--- src/rtl/mult_cdb_stage.sv ---
// Completion stage behind the fixed-latency multiplier. A sideband pipe carries
// each issued op's destination tag and ROB index in step with the multiplier,
// results are captured into a small FIFO, and the FIFO head bids for the CDB.
// Issue is credit-limited so the FIFO can never overflow.
module mult_cdb_stage #(
  parameter int XLEN      = 32,
  parameter int PRF_IDX_W = 6,
  parameter int ROB_IDX_W = 5,
  parameter int MULT_LAT  = 2,
  parameter int QDEPTH    = 4
) (
  input  logic                 clk,
  input  logic                 rst_n,
  input  logic                 pipe_flush,
  input  logic                 issue_valid,
  input  logic [PRF_IDX_W-1:0] issue_dest_tag,
  input  logic [ROB_IDX_W-1:0] issue_rob_idx,
  output logic                 issue_ready,
  input  logic [XLEN-1:0]      mult_result,
  output logic                 cdb_req,
  input  logic                 cdb_gnt,
  output logic [PRF_IDX_W-1:0] cdb_tag,
  output logic [ROB_IDX_W-1:0] cdb_rob_idx,
  output logic [XLEN-1:0]      cdb_value
);

  localparam int PTR_W = (QDEPTH > 1) ? $clog2(QDEPTH) : 1;
  localparam int CNT_W = $clog2(QDEPTH + 1);
  localparam int SUM_W = CNT_W + 1;

  // Sideband pipe, one stage per multiplier cycle
  logic                 sb_vld_q [MULT_LAT];
  logic [PRF_IDX_W-1:0] sb_tag_q [MULT_LAT];
  logic [ROB_IDX_W-1:0] sb_rob_q [MULT_LAT];

  // Completion FIFO storage (no reset; validity is tracked by count_q)
  logic [PRF_IDX_W-1:0] fifo_tag_q [QDEPTH];
  logic [ROB_IDX_W-1:0] fifo_rob_q [QDEPTH];
  logic [XLEN-1:0]      fifo_val_q [QDEPTH];

  logic [PTR_W-1:0] wr_ptr_q, wr_ptr_d;
  logic [PTR_W-1:0] rd_ptr_q, rd_ptr_d;
  logic [CNT_W-1:0] count_q, count_d;
  logic [CNT_W-1:0] inflight;

  logic issue_fire;
  logic capture;
  logic pop;

  function automatic logic [PTR_W-1:0] ptr_inc(input logic [PTR_W-1:0] p);
    return (p == PTR_W'(QDEPTH - 1)) ? '0 : p + PTR_W'(1);
  endfunction

  assign issue_fire = issue_valid && issue_ready;
  assign capture    = sb_vld_q[MULT_LAT-1];
  assign cdb_req    = (count_q != '0);
  assign pop        = cdb_req && cdb_gnt;

  genvar gi;
  generate
    for (gi = 0; gi < MULT_LAT; gi++) begin : g_sb
      if (gi == 0) begin : g_head
        // First stage takes the op accepted this cycle; flush drops it
        always_ff @(posedge clk or negedge rst_n) begin
          if (!rst_n) begin
            sb_vld_q[gi] <= 1'b0;
            sb_tag_q[gi] <= '0;
            sb_rob_q[gi] <= '0;
          end else begin
            sb_vld_q[gi] <= issue_fire && !pipe_flush;
            sb_tag_q[gi] <= issue_dest_tag;
            sb_rob_q[gi] <= issue_rob_idx;
          end
        end
      end else begin : g_tail
        // Later stages shift unconditionally, matching the non-stalling multiplier
        always_ff @(posedge clk or negedge rst_n) begin
          if (!rst_n) begin
            sb_vld_q[gi] <= 1'b0;
            sb_tag_q[gi] <= '0;
            sb_rob_q[gi] <= '0;
          end else begin
            sb_vld_q[gi] <= sb_vld_q[gi-1] && !pipe_flush;
            sb_tag_q[gi] <= sb_tag_q[gi-1];
            sb_rob_q[gi] <= sb_rob_q[gi-1];
          end
        end
      end
    end
  endgenerate

  // Number of ops still travelling through the multiplier
  always_comb begin
    inflight = '0;
    for (int i = 0; i < MULT_LAT; i++) begin
      inflight = inflight + CNT_W'(sb_vld_q[i]);
    end
  end

  // Credit check from registered state only, so cdb_gnt never reaches issue_ready
  assign issue_ready = ({1'b0, count_q} + {1'b0, inflight}) < SUM_W'(QDEPTH);

  // FIFO pointer/count next state; flush overrides any push or pop
  always_comb begin
    wr_ptr_d = wr_ptr_q;
    rd_ptr_d = rd_ptr_q;
    count_d  = count_q;
    if (pipe_flush) begin
      wr_ptr_d = '0;
      rd_ptr_d = '0;
      count_d  = '0;
    end else begin
      if (capture) wr_ptr_d = ptr_inc(wr_ptr_q);
      if (pop)     rd_ptr_d = ptr_inc(rd_ptr_q);
      case ({capture, pop})
        2'b10:   count_d = count_q + CNT_W'(1);
        2'b01:   count_d = count_q - CNT_W'(1);
        default: count_d = count_q;
      endcase
    end
  end

  // FIFO control registers
  always_ff @(posedge clk or negedge rst_n) begin
    if (!rst_n) begin
      wr_ptr_q <= '0;
      rd_ptr_q <= '0;
      count_q  <= '0;
    end else begin
      wr_ptr_q <= wr_ptr_d;
      rd_ptr_q <= rd_ptr_d;
      count_q  <= count_d;
    end
  end

  // Write the completing op into the tail slot
  always_ff @(posedge clk) begin
    if (capture && !pipe_flush) begin
      fifo_tag_q[wr_ptr_q] <= sb_tag_q[MULT_LAT-1];
      fifo_rob_q[wr_ptr_q] <= sb_rob_q[MULT_LAT-1];
      fifo_val_q[wr_ptr_q] <= mult_result;
    end
  end

  // Head is shown only while valid, so an empty FIFO drives zeros
  assign cdb_tag     = cdb_req ? fifo_tag_q[rd_ptr_q] : '0;
  assign cdb_rob_idx = cdb_req ? fifo_rob_q[rd_ptr_q] : '0;
  assign cdb_value   = cdb_req ? fifo_val_q[rd_ptr_q] : '0;

`ifndef SYNTHESIS
  // Upstream must not issue once credit is exhausted
  a_no_issue_without_credit: assert property (
    @(posedge clk) disable iff (!rst_n) !(issue_valid && !issue_ready)
  ) else $error("issue_valid asserted while issue_ready=0");
`endif

endmodule

--- config.mk ---
export PLATFORM = asap7
export DESIGN_NAME = mult_cdb_stage
export DESIGN_NICKNAME = d
export VERILOG_FILES = /design/src/rtl/mult_cdb_stage.sv
export SDC_FILE = /design/constraint.sdc
export NUM_CORES = 1
export LEC_CHECK = 0
export BUFFER_PORTS_ARGS = -buffer_cell BUFx2_ASAP7_75t_R
export CAP_MARGIN = 20
export CORE_MARGIN = 1.2
export CORE_UTILIZATION = 40
export CORNER = BC
export DETAILED_ROUTE_END_ITERATION = 10
export SYNTH_ARGS = -nofsm -noshare
export SYNTH_HDL_FRONTEND = slang
export SYNTH_SLANG_ARGS = --single-unit
--- constraint.sdc ---
# times in ps, capacitances in fF
create_clock -name clk -period 450 [get_ports clk]
set_clock_uncertainty 20 [all_clocks]
set_input_delay 135 -clock clk [delete_from_list [all_inputs] [get_ports clk]]
set_output_delay 135 -clock clk [all_outputs]
set_load 5 [all_outputs]
# After elaboration in Yosys (flattened, before gate mapping)
# Memory sizes are Yosys's and may differ from the RTL's.
# Cells that the tools add are included.
[totals]
ff_bits = 31
mem_bits_rw = 172
input_bits = 48
output_inout_bits = 45
memories = 3
[memory_table]
columns = ["memory", "depth", "word_bits", "read_ports", "rd_clocked_by_memory_dff", "wr", "line_no", "rtl"]
rows = [
  ["fifo_val_q", 4, 32, 1, 0, 1, "39", "logic [XLEN-1:0] fifo_val_q [QDEPTH];"],
  ["fifo_tag_q", 4, 6, 1, 0, 1, "37", "logic [PRF_IDX_W-1:0] fifo_tag_q [QDEPTH];"],
  ["fifo_rob_q", 4, 5, 1, 0, 1, "38", "logic [ROB_IDX_W-1:0] fifo_rob_q [QDEPTH];"],
]
[classes]
addsub = 6
magnitude_cmp = 1
n_eq_ne = 4
muxes = 13
reduce_logical = 10
[op_table]
columns = ["cell", "count"]
rows = [
  ["32-bit 2-to-1 mux", 1],
  ["2-bit 2-to-1 mux", 6],
  ["2-bit == test (second input constant)", 3],
  ["6-bit 2-to-1 mux", 1],
  ["3-bit one-hot mux with 2 select lines", 1],
  ["3-bit nonzero test", 2],
  ["1-bit logical AND", 5],
  ["5-bit 2-to-1 mux", 1],
  ["2-bit by 1-bit adder with 2-bit output (second input constant)", 2],
  ["3-bit by 2-bit adder with 4-bit output", 1],
  ["4-bit by 3-bit < comparator with 1-bit output (second input constant)", 1],
  ["2-bit nonzero test", 2],
  ["3-bit by 1-bit adder with 3-bit output (second input constant)", 1],
  ["3-bit 2-to-1 mux", 1],
  ["3-bit by 1-bit subtractor with 3-bit output (second input constant)", 1],
  ["1-bit by 1-bit adder with 2-bit output", 1],
  ["2-bit by 1-bit == test with 1-bit output (second input constant)", 1],
  ["1-bit 2-to-1 mux", 2],
  ["1-bit zero test", 1],
]

# Logic depth before layout (Yosys ltp)
# Gate-level depths: netlist of the first run.
[logic_depth]
depth_word = 5
depth_mapped = 6
mapped_depth_nobuf = 3

# Worst setup path after synthesis of the first run
# Ideal clock, no wire load.
[synth_timing]
kind = "register to output"
startpoint = "register count_q[1]"
endpoint = "output port cdb_rob_idx[0]"
arrival_ps = 156.2
t_required_ps = 295.0
slack_ps = 138.8
stages_incl_launch_ff = 5
n_path_buf = 2
path_cell_list = "DFFASRHQNx1 -> NAND3x1 -> BUFx3 -> BUFx2 -> OA21x2"
[synth_via]
elab_chain_len = 2
[synth_rtl]
columns = ["element", "line_no", "rtl"]
rows = [
  ["from (decl)", "43", "logic [CNT_W-1:0] count_q, count_d;"],
  ["from (signal assigned)", "132", "count_q <= count_d;"],
  ["3-bit nonzero test", "56", "assign cdb_req = (count_q != '0);"],
  ["named net cdb_req", "20", "output logic cdb_req,"],
  ["5-bit 2-to-1 mux", "147", "assign cdb_rob_idx = cdb_req ? fifo_rob_q[rd_ptr_q] : '0;"],
  ["to (decl)", "23", "output logic [ROB_IDX_W-1:0] cdb_rob_idx,"],
]
# The timed path passes the listed nets, and every way through them passes these cells.

# Worst setup path after layout of the first run
[layout_timing]
startpoint = "register rd_ptr_q[0]"
endpoint = "output port cdb_value[0]"
[layout_via]
elab_chain_len = 2
[layout_rtl]
columns = ["element", "line_no", "rtl"]
rows = [
  ["from (decl)", "42", "logic [PTR_W-1:0] rd_ptr_q, rd_ptr_d;"],
  ["from (signal assigned)", "131", "rd_ptr_q <= rd_ptr_d;"],
  ["memory 4 x 32 bit", "--", ""],
  ["32-bit 2-to-1 mux", "148", "assign cdb_value = cdb_req ? fifo_val_q[rd_ptr_q] : '0;"],
  ["to (decl)", "24", "output logic [XLEN-1:0] cdb_value"],
]
# No other way between the ends.

==> flow_metrics.env, run 1 <==
export IMPL_fmax_mhz=2110
export IMPL_fin_area_sq_um=149
export IMPL_rsz0062_at_grt="false"
export IMPL_failed_checks="negative setup slack"
export IMPL_r2r_slack_ps=147
export IMPL_overflow=0
export IMPL_wl_per_cell_um=2.24
export IMPL_p_per_area_nw_per_um2=11300
export IMPL_htree_levels=1
export IMPL_die_y_um=20.9
export IMPL_synthesis_instances=1067
export IMPL_dp_hpwl_mm=1.64
export IMPL_power_leakage_nw=95.4
export IMPL_postCtsResizedCells=0
export IMPL_worstPathArrival_ps=318
export IMPL_reg2reg_depth=4
export IMPL_cp_start_kind="flop"
export IMPL_start_util_pct=40.9
export IMPL_grt_max_degree=174
export IMPL_crit_type="flop to primary output"
export IMPL_design_die_area_sq_um=435
export IMPL_design_core_area_sq_um=333
export IMPL_setup_ws_ps=-23.2
export IMPL_p_int_mw=1.26
export IMPL_ios=93
export IMPL_layout_nets=1184
export IMPL_cts_hold_buf=0
export IMPL_outcome="finished with violations"
export IMPL_switching_power_mw=0.429
export IMPL_multi_input_area_sq_um=59.6
export IMPL_cts_tree="built"
export IMPL_maxCapViolCount=0
export IMPL_totalWireLength_mm=2.89
export IMPL_wl_m2_mm=1.24
export IMPL_r2r_start="wr_ptr_q[1]$_DFFE_PN0P_"
export IMPL_fin_hold_ws_ps=9.01
export IMPL_drive_above_1_share_pct=31.9
export IMPL_cp_end_kind="primary output"
export IMPL_layout_area_overhead_vs_synth_pct=9.59
export IMPL_startpoint="rd_ptr_q[0]$_DFFE_PN0P_"
export IMPL_period_share_pct=105
export IMPL_rows=67
export IMPL_synthesis_area_sq_um=136
export IMPL_ys_types=31
export IMPL_netSwitchingFraction_pct=25.5
export IMPL_top_layer="M5"
export IMPL_cts_reportedPaths_clkPinSlew_ps=12
export IMPL_wl_m3_mm=1.32
export IMPL_dp_cells=1243
export IMPL_r2r_end="fifo_val_q[3][26]$_DFFE_PP_"
export IMPL_clockBufferDepth=3
export IMPL_drc=0
export IMPL_root_buffer="BUFx4"
export IMPL_fp_dieW_um=20.9
export IMPL_synth_seq_area_share_pct=45.4
export IMPL_power_frac_clock_pct=36.6
export IMPL_gp_congestion=0.531
export IMPL_ant_nets=0
export IMPL_via_count=9308
export IMPL_grt_usage_pct=7.91
export IMPL_cts_buffers=25
export IMPL_post_cts_setup_buffers=0
export IMPL_placed_area_sq_um=143
export IMPL_clk_latency_ps=71
export IMPL_n_antenna_cell=0
export IMPL_cts_sinks=203
export IMPL_worstPathMaxFanout=173
export IMPL_worst_pin_slew_ps=220
export IMPL_drt_iter0_markers=248
export IMPL_stdcell_count=1288
export IMPL_ys_warn_count=1
export IMPL_seqCellArea_sq_um=61.9
export IMPL_peakVddDrop_mv=2.90
export IMPL_combPwrFrac_pct=16.0
export IMPL_crit_path_end="cdb_value[0]"
export IMPL_hold_viol_final=0
export IMPL_grt_first_pass_wirelength_mm=4.47
export IMPL_holdCritPathClass="flop to flop"
export IMPL_finalMaxSlewViolations=0
export IMPL_p_seq_share_pct=47.4
export IMPL_vias_per_cell=7.23
export IMPL_drt_pre_antenna_iters=3
export IMPL_syn_area_per_cell_sq_um=0.128
export IMPL_fin_crit_ps=473
export IMPL_ys_ff_latch=203
export IMPL_wl_m4_um=236
export IMPL_setup_viol=13
export IMPL_first_global_vias=8406
export IMPL_num_fill_cells=1760
export IMPL_required_ps=295
export IMPL_slew_headroom_pct=31.3
export IMPL_portBuffers=92
Yosys cell counts:
master | count | area (sq um)
AND2x2 | 42 | 3.67
AND3x1 | 47 | 4.11
AND4x1 | 87 | 8.88
AND5x1 | 2 | 0.233
AO21x1 | 99 | 8.66
AO21x2 | 27 | 2.76
AOI21x1 | 48 | 5.60
BUFx2 | 76 | 5.54
BUFx3 | 16 | 1.40
BUFx4f | 2 | 0.233
BUFx6f | 3 | 0.437
DFFASRHQNx1 | 31 | 11.8
DFFHQNx1 | 172 | 50.2
INVx1 | 168 | 7.35
MAJx2 | 1 | 0.131
NAND2x1 | 89 | 7.79
NAND3x1 | 2 | 0.321
NOR2x1 | 4 | 0.350
NOR2x2 | 1 | 0.146
NOR3x2 | 1 | 0.292
OA211x2 | 87 | 10.1
OA21x2 | 48 | 4.90
OA31x2 | 1 | 0.219
OAI21x1 | 1 | 0.117
OR2x2 | 2 | 0.175
OR3x1 | 4 | 0.350
OR4x1 | 2 | 0.204
OR4x2 | 1 | 0.117
TIEHIx1 | 1 | 0.0437
XNOR2x2 | 1 | 0.160
XOR2x2 | 1 | 0.160
worst min path at each step:
| stage | from | to | slack, ps | cells past startpoint |
|---|---|---|---|---|
| floorplan | sb_rob_q[5]$_DFF_PN0_ | sb_rob_q[0]$_DFF_PN0_ | 11 | 1 |
| global placement | sb_rob_q[7]$_DFF_PN0_ | sb_rob_q[2]$_DFF_PN0_ | 11 | 1 |
| detailed placement | sb_tag_q[6]$_DFF_PN0_ | sb_tag_q[0]$_DFF_PN0_ | 11 | 1 |
| CTS | sb_tag_q[6]$_DFF_PN0_ | sb_tag_q[0]$_DFF_PN0_ | 9 | 1 |
| global route | sb_tag_q[6]$_DFF_PN0_ | sb_tag_q[0]$_DFF_PN0_ | 10 | 1 |
| finish | sb_tag_q[6]$_DFF_PN0_ | sb_tag_q[0]$_DFF_PN0_ | 9 | 1 |
power by group through the flow:
| stage | Combinational, mW | Sequential (mW) | Clock [mW] |
|---|---|---|---|
| finish | 0.270 | 0.799 | 0.617 |
| global route | 0.283 | 0.802 | 0.648 |
| CTS | 0.269 | 0.799 | 0.625 |
| detailed placement | 0.268 | 0.819 | 0 |
| global placement | 0.267 | 0.819 | 0 |
| floorplan | 0.226 | 0.814 | 0 |
flip-flops by register name (all words and copies together), names as in the netlist:
signal / count
sb_vld_q: 1
capture: 1
fifo_val_q: 128
count_q: 3
fifo_rob_q: 20
wr_ptr_q: 2
rd_ptr_q: 2
sb_rob_q: 10
fifo_tag_q: 24
sb_tag_q: 12
cells in the final DEF, fill, tap and decap left out, drive strengths merged, types with 2 or more instances in the layout:
| cell type | count |
|---|---|
| DFFHQN | 172 |
| INV | 170 |
| BUF | 152 |
| AO21 | 126 |
| NAND2 | 89 |
| OA211 | 87 |
| AND4 | 87 |
| OA21 | 48 |
| AOI21 | 48 |
| AND3 | 47 |
| AND2 | 42 |
| DFFASRHQN | 31 |
| TIEHI | 31 |
| NOR2 | 5 |
| OR3 | 4 |
| OR4 | 3 |
| NAND3 | 2 |
| OR2 | 2 |
| AND5 | 2 |
layer usage:
layer / GRT usage, % / vias up
M5: 1.78 / 0
M4: 1.85 / 87
M6: 0 / 0
M3: 15.3 / 423
M7: 0 / -
M2: 19.6 / 5101
M1: - / 3697
cell type report:
type | count | area share (%)
well taps | 134 | 2.61
clock buffers | 43 | 4.40
tie cells | 31 | 0.907
multi-input cells | 598 | 39.9
flip-flops and latches | 203 | 41.4
clock inverters | 2 | 0.0780
repair buffers | 109 | 5.79
inverters | 168 | 4.92
per-stage QoR:
| stage | setup slack, ps | total power, mW | TNS, ps | utilization, % |
|---|---|---|---|---|
| finish | -23.2 | 1.69 | -246 | 44.9 |
| global route | 21.1 | 1.73 | 0 | 44.9 |
| CTS | 32.9 | 1.69 | 0 | 44.9 |
| detailed placement | 101 | 1.09 | 0 | 42.8 |
| global placement | 102 | 1.09 | 0 | 42.8 |
| floorplan | 139 | 1.04 | 0 | - |
cells by family after synthesis:
family,count (synthesis),share of synthesized area (%)
simple gates,284,19.5
buf+inv,265,11.0
compound gates,311,23.8
flops,203,45.4
other cells,1,0.0321
xor+xnor,2,0.235
fa+ha+maj,1,0.0962
critical path: stages, from the launching register on:
cell and delay (ps):
DFFASRHQNx1 48, BUFx24 37, NAND2x1 35, OA211x2 24, OA21x2 18, BUFx2 20
Power figures use the tool's default switching activity.
==> run 2: changes to the inputs <==
==> constraint.sdc (replaced) <==
# times in ps, capacitances in fF
create_clock -name clk -period 450 [get_ports clk]
set_clock_uncertainty 20 [all_clocks]
set_input_delay 90 -clock clk [delete_from_list [all_inputs] [get_ports clk]]
set_output_delay 90 -clock clk [all_outputs]
set_load 5 [all_outputs]
==> run 2 against run 1 <==
The run now ends clean. Flip-flop and latch count unchanged. Utilization about the same. Critical path type unchanged. Critical path depth unchanged. Largest power group unchanged. Via count decreased by 0.19%. Non-clock buffer count increased by 10. Power decreased by 2.0%. Hold slack got worse by 1.0 ps. Register-to-register slack got worse by 2 ps.
==> flow_metrics.env, run 2 (same netlist as run 1, synthesis figures left out) <==
export IMPL_crit_type="flop to primary output"
export IMPL_first_global_vias=8409
export IMPL_setup_ws_ps=53.9
export IMPL_cts_reportedPaths_clkPinSlew_ps=12
export IMPL_mostFrequentLayoutCell="DFFHQNx1"
export IMPL_clk_latency_ps=72
export IMPL_vias_per_cell=7.15
export IMPL_totalWireLength_mm=2.91
export IMPL_placed_area_sq_um=142
export IMPL_p_total_mw=1.65
export IMPL_worst_pin_slew_ps=167
export IMPL_grt_max_degree=98
export IMPL_portBuffers=92
export IMPL_layout_area_overhead_vs_synth_pct=9.63
export IMPL_maxCapViolCount=0
export IMPL_post_cts_setup_buffers=0
export IMPL_cp_end_kind="primary output"
export IMPL_grt_first_pass_wirelength_mm=4.47
export IMPL_rsz0062_at_grt="false"
export IMPL_cts_tree="built"
export IMPL_drt_iter0_markers=190
export IMPL_gp_congestion=0.533
export IMPL_cp_start_kind="flop"
export IMPL_n_antenna_cell=0
export IMPL_worstPathMaxFanout=26
export IMPL_finalSetupTns_ps=0
export IMPL_layout_nets=1194
export IMPL_slew_headroom_pct=47.8
export IMPL_largest_registers="fifo_val_q (128), fifo_tag_q (24), fifo_rob_q (20)"
export IMPL_drive_above_1_share_pct=32.4
export IMPL_design_die_area_sq_um=435
export IMPL_outcome="finished clean"
export IMPL_largest_register="fifo_val_q"
export IMPL_via_count=9290
export IMPL_root_buffer="BUFx4"
export IMPL_num_fill_cells=1743
export IMPL_clockBufferDepth=3
export IMPL_fin_util_pct=44.9
export IMPL_start_util_pct=40.9
export IMPL_fin_crit_ps=396
export IMPL_die_y_um=20.9
export IMPL_htree_levels=1
export IMPL_holdCritPathClass="input port to flop"
export IMPL_drc=0
export IMPL_rows=67
export IMPL_drt_pre_antenna_iters=3
export IMPL_grt_usage_pct=7.87
export IMPL_final_cell_mix="172 x DFFHQNx1, 170 x INVx1, 107 x BUFx2"
export IMPL_overflow=0
export IMPL_setup_viol=0
export IMPL_largest_reg_flops=128
export IMPL_required_ps=340
export IMPL_ios=93
export IMPL_worstPathArrival_ps=286
export IMPL_power_leakage_nw=94.8
export IMPL_fp_dieW_um=20.9
export IMPL_place_ws_ps=134
export IMPL_fin_area_sq_um=150
export IMPL_wl_per_cell_um=2.24
export IMPL_ant_nets=0
export IMPL_dp_hpwl_mm=1.68
export IMPL_p_per_area_nw_per_um2=11000
export IMPL_period_share_pct=88.0
export IMPL_hold_viol_final=0
export IMPL_cts_sinks=203
export IMPL_finalMaxSlewViolations=0
export IMPL_peakVddDrop_mv=2.82
export IMPL_cts_buffers=25
export IMPL_design_core_area_sq_um=333
export IMPL_fmax_mhz=2520
## run 2: changes by cell type in the layout (fill, tap and decap cells not counted), moves of 2 or more
cell and change:
BUFx12 -4, BUFx2 +9, BUFx3 -3, BUFx4f +4, BUFx6f +3, INVx3 +2
## run 2: area by class of cell
cell class / instances / area [sq um] / area share [%]
Tie cell: 31 / 1.36 / 0.907
Inverter: 168 / 7.35 / 4.91
Clock buffer: 41 / 5.96 / 3.99
Multi-Input combinational cell: 598 / 59.5 / 39.8
Sequential cell: 203 / 61.9 / 41.4
Timing Repair Buffer: 119 / 9.20 / 6.15
Clock inverter: 5 / 0.306 / 0.205
Tap cell: 134 / 3.91 / 2.61
## run 2: where the power goes
part,switching [mW],leakage (nW),internal (mW)
Clock,0.256,5.12,0.325
Combinational,0.137,59.7,0.133
Sequential,0.0441,30.0,0.756
## run 2: per-layer routing
metal	track usage, %	part of all wire (%)	wire length (um)
M6	0	0	0
M7	0	0	0
M3	15.3	46	1350
M5	1.74	3.1	89
M4	1.94	7.5	217
M2	19.4	43	1250
## run 2: what timing repair did
action                                 in CTS  in global routing
endpoints found under the hold margin      11                  0
resized for setup                           0                  0
hold buffers                               11                  0
## run 2: worst max-delay path, cell delays in order, from the launching register on
cell	delay, ps
DFFASRHQNx1	43
INVx1	39
BUFx3	35
OA211x2	43
OA21x2	17
BUFx2	19
## run 2: through the flow
step / hold slack, ps / cells
2_1_floorplan: 10.8 / 1097
3_3_place_gp: 10.9 / 1242
3_5_place_dp: 11.1 / 1242
4_1_cts: 3.94 / 1299
5_1_grt: 1.57 / 1299
6_report: 8.00 / 1299
## run 2: path summary, 6_finish.rpt
| path | startpoint | end | slack [ps] | cells after the start |
|---|---|---|---|---|
| min reg2reg | sb_rob_q[8]$_DFF_PN0_ | sb_rob_q[3]$_DFF_PN0_ | 8 | 1 |
| max reg2reg | wr_ptr_q[1]$_DFFE_PN0P_ | fifo_val_q[2][0]$_DFFE_PP_ | 145 | 4 |
| max | rd_ptr_q[1]$_DFFE_PN0P_ | cdb_value[7] | 54 | 5 |
| min in group asynchronous | rst_n | sb_vld_q[1]$_DFF_PN0_ | 14 | 1 |
| max in group asynchronous | rst_n | sb_tag_q[2]$_DFF_PN0_ | 371 | 1 |
| min | issue_dest_tag[0] | sb_tag_q[6]$_DFF_PN0_ | 8 | 2 |
